## config.mk

```make
export PLATFORM = asap7
export DESIGN_NAME = ddp_link_rx_flat
export DESIGN_NICKNAME = d
export VERILOG_FILES = /design/src/rtl/ddp_link_rx_if.sv /design/src/rtl/ddp_link_rx.sv /design/src/flat_wrapper.sv
export SDC_FILE = /design/constraint.sdc
export NUM_CORES = 2
export LEC_CHECK = 0
export BUFFER_PORTS_ARGS = -buffer_cell BUFx2_ASAP7_75t_R
export CORE_UTILIZATION = 55
export CORNER = WC
export CTS_BUF_LIST = BUFx8_ASAP7_75t_R BUFx16f_ASAP7_75t_R
export CTS_CLUSTER_SIZE = 30
export DETAILED_ROUTE_END_ITERATION = 12
export PLACE_DENSITY = 0.77
export SYNTH_ARGS = -nofsm -noshare
export SYNTH_HDL_FRONTEND = slang
export SYNTH_SLANG_ARGS = --single-unit
```

## constraint.sdc

```tcl
# times in ps, capacitances in fF
create_clock -name clock -period 5220 [get_ports clock]
set_input_delay 783 -clock clock [delete_from_list [all_inputs] [get_ports clock]]
set_output_delay 783 -clock clock [all_outputs]
set_load 1 [all_outputs]
```

## src/rtl/ddp_link_rx_if.sv

```systemverilog
// Link beat stream plus ddpPkt FIFO write port of the DDP link receiver.
// The slave modport is the receiver; the master modport is the beat source / FIFO side.
interface ddp_link_rx_if;
    logic [63:0]  linkData;
    logic         linkValid;
    logic         linkSop;
    logic         linkEop;
    logic [2:0]   linkBytes;
    logic         linkReady;
    logic         ddpPktFull;
    logic         ddpPktPush;
    logic [264:0] ddpPktDataIn;

    modport master (
        output linkData, linkValid, linkSop, linkEop, linkBytes, ddpPktFull,
        input  linkReady, ddpPktPush, ddpPktDataIn
    );

    modport slave (
        input  linkData, linkValid, linkSop, linkEop, linkBytes, ddpPktFull,
        output linkReady, ddpPktPush, ddpPktDataIn
    );
endinterface

```

## src/rtl/ddp_link_rx.sv

```systemverilog
// Link-side DDP receiver: packs sop/eop-framed 64-bit beats into 265-bit packet words for the
// ddpPkt FIFO, closing malformed or oversized packets with an error-flagged eop word.
module ddp_link_rx #(
    parameter int MAX_WORDS = 64
) (
    input  logic          clock,
    input  logic          reset,
    ddp_link_rx_if.slave  bus,
    output logic [15:0]   rxPktCnt,
    output logic [15:0]   rxErrCnt
);
    localparam int CW = $clog2(MAX_WORDS + 1);

    typedef enum logic [1:0] {IDLE, COLLECT, DROP} state_t;

    state_t         state;
    state_t         state_next;

    logic [255:0]   asm_data;
    logic [1:0]     lane;
    logic           asm_sop;
    logic [CW-1:0]  word_cnt;
    logic           asm_done;
    logic [2:0]     done_bytes;
    logic           out_valid;
    logic [264:0]   out_data;

    logic [255:0]   asm_data_n;
    logic [1:0]     lane_n;
    logic           asm_sop_n;
    logic [CW-1:0]  word_cnt_n;
    logic           asm_done_n;
    logic [2:0]     done_bytes_n;
    logic           emit;
    logic [264:0]   emit_word;
    logic           inc_pkt;
    logic           inc_err;

    logic           out_free;
    logic           accept;
    logic           at_limit;
    logic [63:0]    beat;
    logic [255:0]   merged;
    logic [4:0]     eop_vb;
    logic [4:0]     err_vb;
    logic [264:0]   err_word;

    assign out_free         = ~out_valid | ~bus.ddpPktFull;
    assign bus.linkReady    = out_free & ~asm_done;
    assign bus.ddpPktPush   = out_valid & ~bus.ddpPktFull;
    assign bus.ddpPktDataIn = out_data;
    assign accept           = bus.linkValid & bus.linkReady;
    assign at_limit         = (word_cnt == CW'(MAX_WORDS));
    assign eop_vb           = {lane, bus.linkBytes};
    assign err_vb           = (lane == 2'd0) ? 5'd0 : ({lane, 3'b000} - 5'd1);
    assign err_word         = {asm_sop, 1'b1, err_vb, 1'b1, 1'b0, asm_data};

    // Bytes past linkBytes in an eop beat are zeroed so unfilled word bytes stay 0.
    always_comb begin
        beat = bus.linkData;
        if (bus.linkEop) begin
            for (int b = 0; b < 8; b++) begin
                if (b > int'(bus.linkBytes)) beat[8*b +: 8] = 8'h00;
            end
        end
        merged = asm_data;
        merged[{lane, 6'd0} +: 64] = beat;
    end

    always_ff @(posedge clock or posedge reset) begin
        if (reset) state <= IDLE;
        else       state <= state_next;
    end

    always_comb begin
        state_next = state;
        if (accept) begin
            if (bus.linkSop) begin
                state_next = bus.linkEop ? IDLE : COLLECT;
            end else begin
                case (state)
                    IDLE:    state_next = bus.linkEop ? IDLE : DROP;
                    COLLECT: begin
                        if (at_limit)         state_next = bus.linkEop ? IDLE : DROP;
                        else if (bus.linkEop) state_next = IDLE;
                    end
                    DROP:    if (bus.linkEop) state_next = IDLE;
                    default: state_next = IDLE;
                endcase
            end
        end
    end

    // A sop+eop beat arriving mid-packet needs two words (error close + the new packet); the
    // second is parked in asm with asm_done set and linkReady held low until out is free.
    always_comb begin
        asm_data_n   = asm_data;
        lane_n       = lane;
        asm_sop_n    = asm_sop;
        word_cnt_n   = word_cnt;
        asm_done_n   = asm_done;
        done_bytes_n = done_bytes;
        emit         = 1'b0;
        emit_word    = '0;
        inc_pkt      = 1'b0;
        inc_err      = 1'b0;
        if (asm_done) begin
            if (out_free) begin
                emit       = 1'b1;
                emit_word  = {2'b11, 2'b00, done_bytes, 2'b00, asm_data};
                inc_pkt    = 1'b1;
                asm_done_n = 1'b0;
                asm_data_n = '0;
                asm_sop_n  = 1'b0;
                lane_n     = 2'd0;
            end
        end else if (accept) begin
            if (bus.linkSop) begin
                if (state == COLLECT) begin
                    emit      = 1'b1;
                    emit_word = err_word;
                    inc_err   = 1'b1;
                end
                word_cnt_n = '0;
                if (bus.linkEop && state == COLLECT) begin
                    asm_done_n   = 1'b1;
                    done_bytes_n = bus.linkBytes;
                    asm_data_n   = {192'd0, beat};
                    asm_sop_n    = 1'b1;
                    lane_n       = 2'd0;
                end else if (bus.linkEop) begin
                    emit       = 1'b1;
                    emit_word  = {2'b11, 2'b00, bus.linkBytes, 2'b00, 192'd0, beat};
                    inc_pkt    = 1'b1;
                    asm_data_n = '0;
                    asm_sop_n  = 1'b0;
                    lane_n     = 2'd0;
                end else begin
                    asm_data_n = {192'd0, beat};
                    asm_sop_n  = 1'b1;
                    lane_n     = 2'd1;
                end
            end else begin
                case (state)
                    IDLE:    inc_err = 1'b1;
                    COLLECT: begin
                        if (at_limit) begin
                            emit       = 1'b1;
                            emit_word  = err_word;
                            inc_err    = 1'b1;
                            asm_data_n = '0;
                            asm_sop_n  = 1'b0;
                            lane_n     = 2'd0;
                        end else if (bus.linkEop) begin
                            emit       = 1'b1;
                            emit_word  = {asm_sop, 1'b1, eop_vb, 2'b00, merged};
                            inc_pkt    = 1'b1;
                            asm_data_n = '0;
                            asm_sop_n  = 1'b0;
                            lane_n     = 2'd0;
                        end else if (lane == 2'd3) begin
                            emit       = 1'b1;
                            emit_word  = {asm_sop, 1'b0, 5'd31, 2'b00, merged};
                            asm_data_n = '0;
                            asm_sop_n  = 1'b0;
                            lane_n     = 2'd0;
                            word_cnt_n = word_cnt + CW'(1);
                        end else begin
                            asm_data_n = merged;
                            lane_n     = lane + 2'd1;
                        end
                    end
                    default: ;
                endcase
            end
        end
    end

    always_ff @(posedge clock or posedge reset) begin
        if (reset) begin
            asm_data   <= '0;
            lane       <= 2'd0;
            asm_sop    <= 1'b0;
            word_cnt   <= '0;
            asm_done   <= 1'b0;
            done_bytes <= 3'd0;
            out_valid  <= 1'b0;
            out_data   <= '0;
            rxPktCnt   <= 16'd0;
            rxErrCnt   <= 16'd0;
        end else begin
            asm_data   <= asm_data_n;
            lane       <= lane_n;
            asm_sop    <= asm_sop_n;
            word_cnt   <= word_cnt_n;
            asm_done   <= asm_done_n;
            done_bytes <= done_bytes_n;
            if (emit) begin
                out_valid <= 1'b1;
                out_data  <= emit_word;
            end else if (bus.ddpPktPush) begin
                out_valid <= 1'b0;
            end
            if (inc_pkt && rxPktCnt != 16'hFFFF) rxPktCnt <= rxPktCnt + 16'd1;
            if (inc_err && rxErrCnt != 16'hFFFF) rxErrCnt <= rxErrCnt + 16'd1;
        end
    end
endmodule
```

## src/flat_wrapper.sv

```systemverilog
// flat-port wrapper written by rule: the top's interface ports become plain ports
module ddp_link_rx_flat 
#(
    parameter int MAX_WORDS = 64
)
  (clock, reset, rxPktCnt, rxErrCnt, bus_linkData, bus_linkValid, bus_linkSop, bus_linkEop, bus_linkBytes, bus_ddpPktFull, bus_linkReady, bus_ddpPktPush, bus_ddpPktDataIn);
  ddp_link_rx_if bus_i ();
  input  logic clock;
  input  logic reset;
  output logic [15:0] rxPktCnt;
  output logic [15:0] rxErrCnt;
  input wire logic [$bits(bus_i.linkData)-1:0] bus_linkData;
  input wire logic [$bits(bus_i.linkValid)-1:0] bus_linkValid;
  input wire logic [$bits(bus_i.linkSop)-1:0] bus_linkSop;
  input wire logic [$bits(bus_i.linkEop)-1:0] bus_linkEop;
  input wire logic [$bits(bus_i.linkBytes)-1:0] bus_linkBytes;
  input wire logic [$bits(bus_i.ddpPktFull)-1:0] bus_ddpPktFull;
  output wire logic [$bits(bus_i.linkReady)-1:0] bus_linkReady;
  output wire logic [$bits(bus_i.ddpPktPush)-1:0] bus_ddpPktPush;
  output wire logic [$bits(bus_i.ddpPktDataIn)-1:0] bus_ddpPktDataIn;
  assign bus_i.linkData = bus_linkData;
  assign bus_i.linkValid = bus_linkValid;
  assign bus_i.linkSop = bus_linkSop;
  assign bus_i.linkEop = bus_linkEop;
  assign bus_i.linkBytes = bus_linkBytes;
  assign bus_i.ddpPktFull = bus_ddpPktFull;
  assign bus_linkReady = bus_i.linkReady;
  assign bus_ddpPktPush = bus_i.ddpPktPush;
  assign bus_ddpPktDataIn = bus_i.ddpPktDataIn;
  ddp_link_rx #(.MAX_WORDS(MAX_WORDS)) u_core (.clock(clock), .reset(reset), .bus(bus_i), .rxPktCnt(rxPktCnt), .rxErrCnt(rxErrCnt));
endmodule
```

==> results.py <==
metrics = {
    "status": {
        "status": "complete, no violations",
    },
    "floorplan": {
        "pin_count": 372,
        "dieArea_um2": 865.8,
        "die_y_um": 29.42,
        "fp-row-count": 101,
        "core_area_um2": 746.6,
        "die_x_um": 29.42,
        "initial_utilization": 0.5540,
    },
    "timing": {
        "hold_viol_final": 0,
        "finalClockSkew_ps": 18.68,
        "fin_crit_sh": 0.3252,
        "rsz0062_at_grt": "no",
        "slew_viol_final": 0,
        "fmax_mhz": 589.2,
        "fin_worst_hold_slack_ps": 82.43,
        "relSlewSlack": 0.03628,
        "post-route-min-period_ps": 1697,
        "setup_tns_ps": 0,
        "tightest_slew_ps": 308.4,
        "setup_violations": 0,
    },
    "cts": {
        "clock_path_buffers": 3,
        "cts_setup_buffers": 0,
        "clock-sinks": 569,
        "cts_buffers": 31,
        "cts_root_buffer": "BUFx8",
        "cts_resized": 0,
        "cts_tree": "done",
        "hold_buffers": 0,
        "clock_latency_ps": 151,
        "htree_levels": 1,
        "path_clk_slew_ps": 26,
    },
    "hold_path": {
        "hold_depth": 1,
        "hp-class": "reg -> reg",
        "worstHoldStart": "u_core.rxPktCnt[15]$_DFFE_PP0P_",
        "holdPathEnd": "u_core.rxPktCnt[15]$_DFFE_PP0P_",
    },
    "detailed_routing": {
        "wl_m2_um": 3312,
        "wl_m4_um": 1611,
        "vias": 30620,
        "wl_per_cell_um": 2.900,
        "routed_wl_um": 10570,
        "dr.pass1.iters": 4,
        "drt_iter0_markers": 942,
        "dr_wl_m3_um": 5222,
        "drcViolationCount": 0,
        "ant_nets": 0,
        "viasPerCell": 8.398,
    },
    "critical_path": {
        "critical_path.startpoint": "bus_ddpPktFull",
        "crit_type": "in -> out",
        "start_kind": "primary input",
        "r2r_start": "u_core.word_cnt[0]$_DFFE_PP0P_",
        "end_kind": "output port",
        "required_ps": 4437,
        "r2r-end": "u_core.bus.ddpPktDataIn[75]$_DFFE_PP0P_",
        "cp_max_fo": 5,
        "reg2regPathDepth": 8,
        "worstPathArrival_ps": 914,
        "r2r_slack_ps": 4250,
    },
    "cells_and_area": {
        "final_net_count": 3443,
        "layout-drive-gt1-share": 0.1736,
        "mostFrequentLayoutCells": "569 x DFFASRHQNx1, 569 x TIEHIx1, 549 x OAI22x1",
        "final_area_um2": 469.4,
        "stdcell_count": 3646,
        "syn_to_final_growth_pct": 13.47,
        "diodes": 0,
    },
    "global_route": {
        "grt.total_usage": 0.1426,
        "grt_max_degree": 89,
        "grt_pass1_vias": 27110,
        "overflow": 0,
        "grt_pass1_wl_um": 15820,
    },
    "run": {
        "drv_cap": 0,
    },
    "yosys": {
        "synth_area_um2": 413.6,
        "ys_warn_count": 1,
        "synth_cells": 2576,
        "ys_ff_latch": 569,
        "synth_top_cell_by_area": "DFFASRHQNx1",
        "synth_area_leaders": "DFFASRHQNx1 52%, OAI22x1 19%, AO21x1 5.1%, INVx1 4.7%, BUFx2 2.1%",
        "synth_top_flop_cell": "DFFASRHQNx1",
        "avgSynthCellArea_um2": 0.1606,
        "synth_top_area_frac": 0.5214,
        "ys_seq_area_frac": 0.5214,
        "async_reset_ff_frac": 1.000,
        "ys_types": 44,
    },
    "power": {
        "totalPowerFinal_uw": 233.7,
        "p_per_area_nw_per_um2": 497.9,
        "ir_worst_vdd_mv": 0.3531,
        "p_leak_nw": 4821,
    },
    "placement": {
        "port_buffers": 370,
        "place.detailed.hpwl_um": 7132,
        "place_inst": 3590,
        "place_area_um2": 457.6,
        "place_congestion": 0.6137,
    },
}
## cells in the mapped netlist (15+ instances only)
cell type / number
INVx1: 448
XNOR2x2: 15
NAND2x1: 73
BUFx3: 73
OR2x2: 18
NOR2x1: 77
BUFx2: 118
OA21x2: 25
OAI22x1: 549
AO32x1: 44
AND2x2: 32
DFFASRHQNx1: 569
AO21x1: 239
AND3x1: 83
AO221x1: 57
OAI21x1: 15
OR3x1: 34
## area by class of cell
type | count | area (um2)
Clock buffer | 32 | 9.681
Clock inverter | 24 | 2.041
Fill cell | 3823 | 277.2
Inverter | 449 | 19.70
Multi-Input combinational cell | 1337 | 158.6
Sequential cell | 569 | 215.7
Tap cell | 253 | 7.377
Tie cell | 570 | 24.93
Timing Repair Buffer | 412 | 31.32
## per-layer routing
layer,track usage,up-vias,share of wire
M5,0.03220,2,0.040
M7,0,-,0
M3,0.2914,3098,0.49
M2,0.3423,17120,0.31
M6,0,0,0.00019
M4,0.03774,397,0.15
M1,-,10010,-
## cell families (layout without fill, tap and decap cells)
kind of cell,count (synthesis),after routing,synth area share
compound gates,959,959,0.2966
xor+xnor,22,22,0.008777
buf+inv,668,917,0.09492
flops,569,569,0.5214
other cells,2,570,0.0002115
simple gates,356,356,0.07807
## state kept, by name, indices dropped and copies added (netlist names), 2 cells and up
signal and cells:
u_core.asm_data 256, u_core.bus.ddpPktDataIn 264, u_core.done_bytes 3, u_core.lane 2, u_core.rxErrCnt 16, u_core.rxPktCnt 16
u_core.state 2, u_core.word_cnt 7
## per-stage QoR
stage,setup slack (ps),utilization
6_report,3523,0.6287
5_1_grt,3518,0.6287
4_1_cts,3523,0.6287
3_5_place_dp,3524,0.6130
3_3_place_gp,3525,0.6130
2_1_floorplan,1638,-
## critical path, stage by stage
cell    delay, ps
BUFx2          30
INVx1          24
OA21x2         43
BUFx2          33
## power by group
group | total [mW] | switching [mW] | internal (mW) | leakage, nW
Combinational | 0.0743 | 0.0448 | 0.0260 | 3510
Sequential | 0.0906 | 0.0109 | 0.0786 | 1070
Clock | 0.0688 | 0.0359 | 0.0326 | 239
Total | 0.234 | 0.0916 | 0.137 | 4820
## how the worst max path moves through the flow
stage                                          end  slack [ps]  depth (start not counted)
floorplan           u_core.asm_data[0]$_DFFE_PP0P_        1638                          1
global placement                     bus_linkReady        3525                          4
detailed placement                   bus_linkReady        3524                          4
CTS                                  bus_linkReady        3523                          4
global route                         bus_linkReady        3518                          4
finish                               bus_linkReady        3523                          4
No activity file was read; power rests on OpenSTA's default activity.
